File: src/rtl/ifetch_unit.sv
// Instruction-fetch stage: owns the PC, fetches over a req/gnt/rvalid
// handshake and holds the fetched word until the core commits the next PC.
module ifetch_unit #(
  parameter logic [31:0] RESET_PC = 32'h0000_0000
) (
  input  logic        clk,
  input  logic        rst,
  input  logic [31:0] npc,
  input  logic        npc_en,
  output logic [31:0] pc,
  output logic        imem_req,
  output logic [31:0] imem_addr,
  input  logic        imem_gnt,
  input  logic        imem_rvalid,
  input  logic [31:0] imem_rdata,
  output logic [31:0] instr,
  output logic        instr_valid,
  output logic        misalign_err,
  output logic [31:0] fetch_cnt
);

  typedef enum logic [2:0] {
    IDLE,
    REQ,
    WAIT,
    HOLD,
    HALT
  } state_t;

  state_t      state, state_nxt;
  logic [31:0] pc_nxt;
  logic [31:0] instr_nxt;
  logic [31:0] cnt_nxt;
  logic        iv_nxt;
  logic        me_nxt;

  always_ff @(posedge clk) begin
    if (rst) begin
      state        <= IDLE;
      pc           <= RESET_PC;
      instr        <= '0;
      instr_valid  <= 1'b0;
      misalign_err <= 1'b0;
      fetch_cnt    <= '0;
    end else begin
      state        <= state_nxt;
      pc           <= pc_nxt;
      instr        <= instr_nxt;
      instr_valid  <= iv_nxt;
      misalign_err <= me_nxt;
      fetch_cnt    <= cnt_nxt;
    end
  end

  always_comb begin
    state_nxt = state;
    pc_nxt    = pc;
    instr_nxt = instr;
    iv_nxt    = instr_valid;
    me_nxt    = misalign_err;
    cnt_nxt   = fetch_cnt;
    case (state)
      IDLE: state_nxt = REQ;
      REQ: begin
        if (imem_gnt) state_nxt = WAIT;
      end
      WAIT: begin
        if (imem_rvalid) begin
          instr_nxt = imem_rdata;
          iv_nxt    = 1'b1;
          cnt_nxt   = fetch_cnt + 32'd1;
          state_nxt = HOLD;
        end
      end
      HOLD: begin
        if (npc_en) begin
          iv_nxt = 1'b0;
          // A misaligned target is never fetched; the core parks in HALT.
          if (npc[1:0] == 2'b00) begin
            pc_nxt    = npc;
            state_nxt = REQ;
          end else begin
            me_nxt    = 1'b1;
            state_nxt = HALT;
          end
        end
      end
      HALT:    state_nxt = HALT;
      default: state_nxt = IDLE;
    endcase
  end

  // Gated by rst so no request leaks out while reset is being applied.
  assign imem_req  = (state == REQ) && !rst;
  assign imem_addr = pc;

endmodule

File: config.mk
export PLATFORM = asap7
export DESIGN_NAME = ifetch_unit
export DESIGN_NICKNAME = d
export VERILOG_FILES = /design/src/rtl/ifetch_unit.sv
export SDC_FILE = /design/constraint.sdc
export NUM_CORES = 1
export LEC_CHECK = 0
export BUFFER_PORTS_ARGS = -buffer_cell BUFx4_ASAP7_75t_R
export CAP_MARGIN = 20
export CORE_MARGIN = 1
export CORE_UTILIZATION = 54
export CORNER = TC
export CTS_CLUSTER_SIZE = 16
export DETAILED_ROUTE_END_ITERATION = 16
export GPL_TIMING_DRIVEN = 0
export MAX_ROUTING_LAYER = M5
export PLACE_DENSITY = 0.87
export SYNTH_ARGS = -nofsm -noshare
export SYNTH_HDL_FRONTEND = slang
export SYNTH_SLANG_ARGS = --single-unit
export TNS_END_PERCENT = 30
File: constraint.sdc
# times in ps, capacitances in fF
create_clock -name clk -period 820 [get_ports clk]
set_input_delay 123 -clock clk [delete_from_list [all_inputs] [get_ports clk]]
set_output_delay 123 -clock clk [all_outputs]
set_load 0.5 [all_outputs]
==> run summary, run 1 <==
routed wire length = 1.582 mm
critical setup path kind = in2out
Synth top area share = 44.16%
Gate Count Post-Synth = 542
Layout Nets = 820
Final Hold Fails = 0
Post-CTS Repair Setup Buffers = 0
Final Max Slew Viols = 0
synthesized area = 66.69 sq um
M2 Routed Length = 607 um
Worst Hold End = misalign_err$_SDFFE_PP0P_
Initial Util = 55.78%
non-filler cells, final = 834
r2r worst-path depth = 6
antenna viol nets, final = 0
Max rail drop VDD = 0.002011 V
CP endpoint kind = output pin
endpoints failing setup = 0
Hold Crit Class = reg2reg
clock input transition at the sequential cells of the worst setup and hold paths = 26 ps
skew final = 4.175 ps
maxcap violations = 0
root buffer cell = BUFx4
vias in the first global route = 5,240
yosys warns = 1
area post-placement = 89.23 sq um
Netlist cell types = 24
crit path max fanout = 10
drt wl/cell = 1.897 um
num rows = 40
CTS buffer count = 9
status = completed
syn_nets = 611
Sum Neg Setup Slack = 0 ps
1st-iter DRT viols = 100
H-tree Lvls = 3
via count = 5,427
setup slack, reg-to-reg = 522 ps
post-synthesis average cell area = 0.1230 sq um
Leak = 105.8 nW
Hold Path Depth = 1
WP data arrival = 287 ps
grt total ovfl = 0
I/O Buffers = 198
CTS Hold Bufs = 0
DRC violations left = 0
RD Place Congestion = 0.6103
reg2reg end = fetch_cnt[21]$_SDFFE_PP0P_
I/O pin cnt = 200
Clock Latency Late Sink = 65 ps
Die Width = 13.11 um
cell total after placement = 820
via/cell ratio = 6.507
Hold Slack = 53.70 ps
M3 WL post-DR = 684 um
Final Cell Area = 90.69 sq um
M4 wire len = 189 um
Critical Path RT = 697 ps
Final period util = 49.97%
sequential-to-total area share from yosys stat = 44.16%
HP Start = misalign_err$_SDFFE_PP0P_
top layer in use = M5
largest net degree at the start of global routing = 15
synthesized flop and latch total = 101
die area = 171.9 sq um
CTS tree = built
clk buf depth = 2
drt pass-1 iters = 4
hpwl dp = 1.279 mm
clock sink count = 101
Synth area leader = DFFHQNx1
RSZ-0062 raised after global routing = no
Power Total = 0.2540 mW
Post-CTS Resized = 0
Die Ht = 13.11 um
Antenna Cells = 0
gr usage total = 14.52%
synth top area cells = DFFHQNx1 (44%), OA211x2 (11%), INVx1 (6.8%)
first-pass GRT wire length = 2.542 mm
Pwr Density = 2801 nW/um^2
Setup crit start kind = primary input
origin of the critical flop-to-flop path = fetch_cnt[1]$_SDFFE_PP0P_
Max-slew headroom = 79.89%
Area Growth Syn to Fin = 35.99%
fin crit period = 409.7 ps
fraction of layout cells with a size suffix above 1 = 49.87%
Worst-Margin Slew = 64.36 ps
core box area = 119.6 sq um
fmax = 2441 MHz
## report_power, final
group	internal, mW	switching [mW]
clock network	0.0301	0.0447
logic	0.0177	0.0107
registers	0.149	0.00177
## critical path: stages
cell    delay, ps
BUFx2          25
INVx1          36
BUFx2          41
AND4x1         33
BUFx4          25
## cell families after synthesis
| family | after synthesis | share of synthesized area (%) |
|---|---|---|
| buf+inv | 168 | 13.95 |
| simple gates | 144 | 19.85 |
| compound gates | 116 | 18.80 |
| flops | 101 | 44.16 |
| xor+xnor | 13 | 3.236 |
## metal layers
layer | vias to the layer above | track usage [%]
M7 | - | -
M2 | 2780 | 24.53
M1 | 2167 | -
M3 | 373 | 19.90
M4 | 107 | 5.582
M6 | 0 | -
M5 | 0 | 5.196
## state kept, by name, indices dropped and copies added (netlist names)
| signal | flops |
|---|---|
| fetch_cnt | 32 |
| imem_addr | 32 |
| instr | 32 |
| state | 3 |
| instr_valid | 1 |
| misalign_err | 1 |
## worst max path at each step
stage | start | endpoint | slack (ps) | depth (start not counted)
after floorplan | rst | imem_req | 456 | 4
after global placement | rst | imem_req | 411 | 5
after detailed placement | rst | imem_req | 411 | 5
after CTS | rst | imem_req | 410 | 5
after global routing | rst | imem_req | 402 | 5
final | rst | imem_req | 410 | 5
## Yosys cell counts, drive strengths merged
master,count
AND4,3
AO21,32
NOR2,3
OAI21,14
OR5,8
AND3,18
OA211,63
DFFHQN,101
AND2,14
OA21,4
OR3,32
OR4,18
BUF,64
XNOR2,13
INV,104
NOR3,1
NAND2,38
AOI21,3
OR2,9
## cell type report
type,count,area (sq um)
tap,80,2.333
multi-input combinational,273,27.94
inverter,104,4.549
fill,593,28.87
timing repair buffer,198,20.21
clock buffer,13,1.385
buffer,64,4.753
sequential,101,29.45
clock inverter,1,0.07290
## cell usage in the layout (no fill, tap or decap), types with 17 or more instances in the layout
| master | n |
|---|---|
| AND3x1 | 17 |
| AO21x1 | 32 |
| BUFx2 | 64 |
| BUFx4 | 207 |
| DFFHQNx1 | 101 |
| INVx1 | 104 |
| NAND2x1 | 38 |
| OA211x2 | 63 |
| OR3x1 | 31 |
| OR4x1 | 18 |
## through the flow
| stage | setup WS (ps) | utilization [%] |
|---|---|---|
| after global routing | 401.6 | 75.85 |
| after floorplan | 456.4 | - |
| final | 410.3 | 75.85 |
| after CTS | 409.7 | 75.85 |
| after detailed placement | 410.5 | 74.63 |
| after global placement | 411.1 | 74.63 |
No activity file was read; power rests on OpenSTA's default activity.
==> inputs of run 2 (changes only) <==
--- a/config.mk
+++ b/config.mk
@@ -8,13 +8,13 @@
 export BUFFER_PORTS_ARGS = -buffer_cell BUFx4_ASAP7_75t_R
 export CAP_MARGIN = 20
 export CORE_MARGIN = 1
-export CORE_UTILIZATION = 54
+export CORE_UTILIZATION = 51
 export CORNER = TC
 export CTS_CLUSTER_SIZE = 16
 export DETAILED_ROUTE_END_ITERATION = 16
 export GPL_TIMING_DRIVEN = 0
 export MAX_ROUTING_LAYER = M5
-export PLACE_DENSITY = 0.87
+export PLACE_DENSITY = 0.82
 export SYNTH_ARGS = -nofsm -noshare
 export SYNTH_HDL_FRONTEND = slang
 export SYNTH_SLANG_ARGS = --single-unit
==> constraint.sdc (replaced) <==
# times in ps, capacitances in fF
create_clock -name clk -period 415 [get_ports clk]
set_input_delay 62.25 -clock clk [delete_from_list [all_inputs] [get_ports clk]]
set_output_delay 62.25 -clock clk [all_outputs]
set_load 0.5 [all_outputs]
==> run 2 against run 1 <==
Combinational power is 96% higher. Die area rose by 5.0%. Cell count grew 0.72%. Non-clock buffer count did not move. Clock skew barely moved.
==> run summary, run 2 (synthesis gave the netlist of run 1 again) <==
CTS tree = built
Combinational Power Share = 11.0%
routed wire length = 1.539 mm
origin of the critical flop-to-flop path = fetch_cnt[1]$_SDFFE_PP0P_
clock input transition at the sequential cells of the worst setup and hold paths = 28 ps
switch share = 22.96%
Area Growth Syn to Fin = 36.38%
Seq pwr share = 58.7%
1st-iter DRT viols = 107
largest net degree at the start of global routing = 16
Pwr Density = 5575 nW/um^2
die area = 180.5 sq um
Final Max Slew Viols = 0
Clock Latency Late Sink = 65 ps
Max rail drop VDD = 0.002389 V
skew final = 4.153 ps
hpwl dp = 1.257 mm
Worst-Margin Slew = 64.62 ps
CTS Hold Bufs = 0
critical path startpoint = fetch_cnt[1]$_SDFFE_PP0P_
Critical Path RT = 467 ps
cell total after placement = 824
Post-CTS Resized = 0
I/O Buffers = 198
first-pass GRT wire length = 2.427 mm
crit path max fanout = 7
final worst slack = 115.1 ps
WP data arrival = 352 ps
Die Ht = 13.44 um
Final period util = 72.26%
Final Cell Area = 90.95 sq um
Internal = 0.3906 mW
via count = 5,354
CP endpoint kind = flop
via/cell ratio = 6.374
Power Total = 0.5071 mW
Initial Util = 51.61%
fmax = 3335 MHz
Layout Nets = 820
drt wl/cell = 1.832 um
Hold Crit Class = in2reg
clk buf depth = 2
RD Place Congestion = 0.6082
maxcap violations = 0
pre-CTS WS = 115.6 ps
Post-CTS Repair Setup Buffers = 0
gr usage total = 13.57%
RSZ-0062 raised after global routing = no
critical setup path kind = reg2reg
Antenna Cells = 0
commonest non-fill, non-tap cell in the layout = BUFx4
fraction of layout cells with a size suffix above 1 = 50.00%
Leak = 106.0 nW
status = completed
I/O pin cnt = 200
sw power = 0.1164 mW
Die Width = 13.44 um
CTS buffer count = 9
root buffer cell = BUFx4
vias in the first global route = 5,296
endpoints failing setup = 0
grt total ovfl = 0
antenna viol nets, final = 0
drt pass-1 iters = 4
clock network fraction of design power = 30.3%
Setup crit start kind = flop
Final Hold Fails = 0
non-filler cells, final = 840
num rows = 42
core box area = 129.2 sq um
fin crit period = 299.9 ps
DRC violations left = 0
area post-placement = 89.35 sq um
HP Start = rst
Sum Neg Setup Slack = 0 ps
clock sink count = 101
Max-slew headroom = 79.81%
H-tree Lvls = 3
commonest non-fill, non-tap cells in the layout = BUFx4 (207), INVx1 (104), DFFHQNx1 (101), BUFx2 (64), OA211x2 (63)
Fillers = 686
run 2: metrics by stage:
step,utilization [%],hold WS [ps]
3_5_place_dp,69.15,54.24
5_1_grt,70.39,10.72
3_3_place_gp,69.15,53.82
4_1_cts,70.39,12.65
2_1_floorplan,-,51.81
6_report,70.39,14.20
run 2: layout make-up:
cell class | count | area [sq um] | area share, %
sequential | 101 | 29.45 | 32.38
timing repair buffer | 198 | 20.21 | 22.22
tap | 84 | 2.449 | 2.693
buffer | 64 | 4.753 | 5.226
clock inverter | 3 | 0.2187 | 0.2405
multi-input combinational | 273 | 27.94 | 30.72
inverter | 104 | 4.549 | 5.002
clock buffer | 13 | 1.385 | 1.523
run 2: power groups by stage:
stage / Clock [mW] / Combinational [mW] / Sequential (mW)
floorplan: 0 / 0.0257 / 0.310
CTS: 0.156 / 0.0561 / 0.298
global route: 0.165 / 0.0587 / 0.298
finish: 0.154 / 0.0558 / 0.298
global placement: 0 / 0.0553 / 0.310
detailed placement: 0 / 0.0560 / 0.310
run 2: per-layer routing:
layer,wire length (um),share of wire (%),vias to the layer above,global-route usage [%]
M2,558,36,2692,21.59
M7,0,0,-,-
M5,104,6.8,0,5.244
M6,0,0,0,-
M3,659,43,388,18.67
M4,217,14,106,6.168
M1,-,-,2168,-
run 2: critical path, stage by stage, from the launching register on:
cell and delay (ps):
DFFHQNx1 68, OR3x1 38, OR5x1 65, OR4x1 41, BUFx3 27, OR3x1 33
AOI21x1 13
run 2: worst paths after layout:
check	endpoint	slack [ps]	cells past startpoint
max	fetch_cnt[21]$_SDFFE_PP0P_	115	6
min	state[2]$_SDFFE_PP0P_	14	2
max reg2reg	fetch_cnt[21]$_SDFFE_PP0P_	115	6
min reg2reg	misalign_err$_SDFFE_PP0P_	54	1
==> inputs of run 3 (changes only) <==
==> constraint.sdc (replaced) <==
# times in ps, capacitances in fF
create_clock -name clk -period 280 [get_ports clk]
set_input_delay 42 -clock clk [delete_from_list [all_inputs] [get_ports clk]]
set_output_delay 42 -clock clk [all_outputs]
set_load 0.5 [all_outputs]
==> run 3 against run 2 <==
Sequential power grew 48%. Non-clock buffer count increased by 13. Wire length rose by 4.1%.
==> run summary, run 3 (synthesis gave the netlist of run 1 again) <==
status = completed
num rows = 42
Internal = 0.6076 mW
die area = 180.5 sq um
CTS buffer count = 9
CP most frequent cell = OA21x2
critical setup path kind = reg2reg
root buffer cell = BUFx4
Critical Path RT = 344 ps
crit path max fanout = 10
Final period util = 98.81%
core box area = 129.2 sq um
Slowest Stage Delay on Critical Path = 59 ps
DRC violations left = 0
routed wire length = 1.602 mm
drt wl/cell = 1.878 um
cell total after placement = 824
antenna viol nets, final = 0
Max-slew headroom = 79.98%
Antenna Cells = 0
Buf/Inv on CP = 1
commonest non-fill, non-tap cell in the layout = BUFx4
setup slack, reg-to-reg = 3 ps
fmax = 3615 MHz
Layout Nets = 833
clock input transition at the sequential cells of the worst setup and hold paths = 31 ps
clock network fraction of design power = 34.1%
grt total ovfl = 0
commonest non-fill, non-tap cells in the layout = BUFx4 (207), INVx1 (103), DFFHQNx1 (101), OA211x2 (63), BUFx2 (61)
Final Hold Fails = 0
Leak = 109.7 nW
Max rail drop VDD = 0.004302 V
critical path startpoint = fetch_cnt[0]$_SDFFE_PP0P_
via count = 5,562
drt pass-1 iters = 4
skew final = 4.778 ps
CP Depth = 6
origin of the critical flop-to-flop path = fetch_cnt[0]$_SDFFE_PP0P_
I/O Buffers = 198
clk buf depth = 2
cell family with most CP delay = simple AND/OR/NAND/NOR gates
Hold Crit Class = in2reg
Pwr Density = 8608 nW/um^2
CTS tree = built
RSZ-0062 raised after global routing = yes
Sum Neg Setup Slack = 0 ps
maxcap violations = 0
M3 WL post-DR = 707 um
hpwl dp = 1.266 mm
worst-path cell chain = OR3x1, OR5x1, BUFx6f, OR3x2, OA21x2, OA21x2
RD Place Congestion = 0.6087
WP data arrival = 341 ps
Hold Slack = 7.813 ps
fraction of layout cells with a size suffix above 1 = 51.37%
Worst Setup EP = fetch_cnt[27]$_SDFFE_PP0P_
M2 Routed Length = 576 um
sw power = 0.1898 mW
via/cell ratio = 6.521
Die Width = 13.44 um
reg2reg end = fetch_cnt[27]$_SDFFE_PP0P_
area post-placement = 89.35 sq um
fin crit period = 276.7 ps
largest net degree at the start of global routing = 18
Initial Util = 51.61%
M4 wire len = 204 um
endpoints failing setup = 0
non-filler cells, final = 853
HP Start = rst
Final Cell Area = 92.64 sq um
Setup crit start kind = flop
Area Growth Syn to Fin = 38.92%
first-pass GRT wire length = 2.508 mm
Die Ht = 13.44 um
I/O pin cnt = 200
Clock Latency Late Sink = 67 ps
Combinational Power Share = 10.6%
gr usage total = 14.04%
Worst-Margin Slew = 64.05 ps
clock sink count = 101
H-tree Lvls = 3
vias in the first global route = 5,352
r2r worst-path depth = 6
1st-iter DRT viols = 94
Final Max Slew Viols = 0
slowest CP cell = DFFHQNx1
Fillers = 710
Seq pwr share = 55.3%
CP endpoint kind = flop
switch share = 23.80%
[run 3: cell count changes in the layout (fill, tap and decap cells not counted)]
cell    delta
INVx2      +1
BUFx2      -3
INVx1      -1
OR3x2      +3
BUFx6f     +1
INVx6      +1
INVx5      +2
BUFx24     +1
BUFx4f     -1
OR3x1      -3
BUFx3     +13
INVx3      -1
[run 3: stage by stage]
step                power, mW  util (%)  worst slack [ps]
detailed placement     0.5433     69.15            -18.44
global placement       0.5422     69.15            -15.18
global route           0.8169     71.70            -3.632
floorplan              0.4977         -            -3.072
finish                 0.7975     71.70             3.345
CTS                    0.7999     71.51             1.946
[run 3: timing repair]
item                       in CTS  in global routing
pin swaps                       4                  4
setup buffers                  10                  2
resized for setup               2                  5
hold endpoints to repair        4                  0
cloned                          0                  0
setup endpoints to repair      30                 14
hold buffers                    1                  0
[run 3: power by group through the flow]
stage / Clock [mW] / Combinational (mW) / Sequential [mW]
floorplan: 0 / 0.0381 / 0.460
global placement: 0 / 0.0821 / 0.460
detailed placement: 0 / 0.0831 / 0.460
CTS: 0.274 / 0.0852 / 0.441
global route: 0.287 / 0.0888 / 0.441
finish: 0.272 / 0.0849 / 0.441
[run 3: final cells by class]
cell class | instances | area, sq um | area share [%]
buffer | 64 | 4.841 | 5.225
clock buffer | 11 | 1.560 | 1.684
clock inverter | 5 | 0.4666 | 0.5036
inverter | 104 | 4.564 | 4.926
multi-input combinational | 273 | 27.98 | 30.20
sequential | 101 | 29.45 | 31.79
tap | 84 | 2.449 | 2.644
timing repair buffer | 211 | 21.33 | 23.02
[run 3: per-layer routing]
layer  track usage, %  vias up  share of wire [%]
M7                  -        -                  0
M6                  -        0                  0
M5              5.290        0                7.1
M4              5.303      125                 13
M3              19.73      411                 44
M2              22.99     2834                 36
M1                  -     2192                  -
[run 3: how the worst min path moves through the flow]
stage                                     end  slack [ps]  cells past startpoint
finish                  state[2]$_SDFFE_PP0P_           8                      3
global route           instr[10]$_SDFFE_PP0P_           4                      2
CTS                     state[2]$_SDFFE_PP0P_           6                      3
detailed placement  misalign_err$_SDFFE_PP0P_          54                      1
global placement    misalign_err$_SDFFE_PP0P_          54                      1
floorplan           misalign_err$_SDFFE_PP0P_          52                      1
[run 3: tightest hold or removal path, delay by kind of cell]
family,cells,cell delay (ps)
compound gates,1,11
buf+inv,2,37
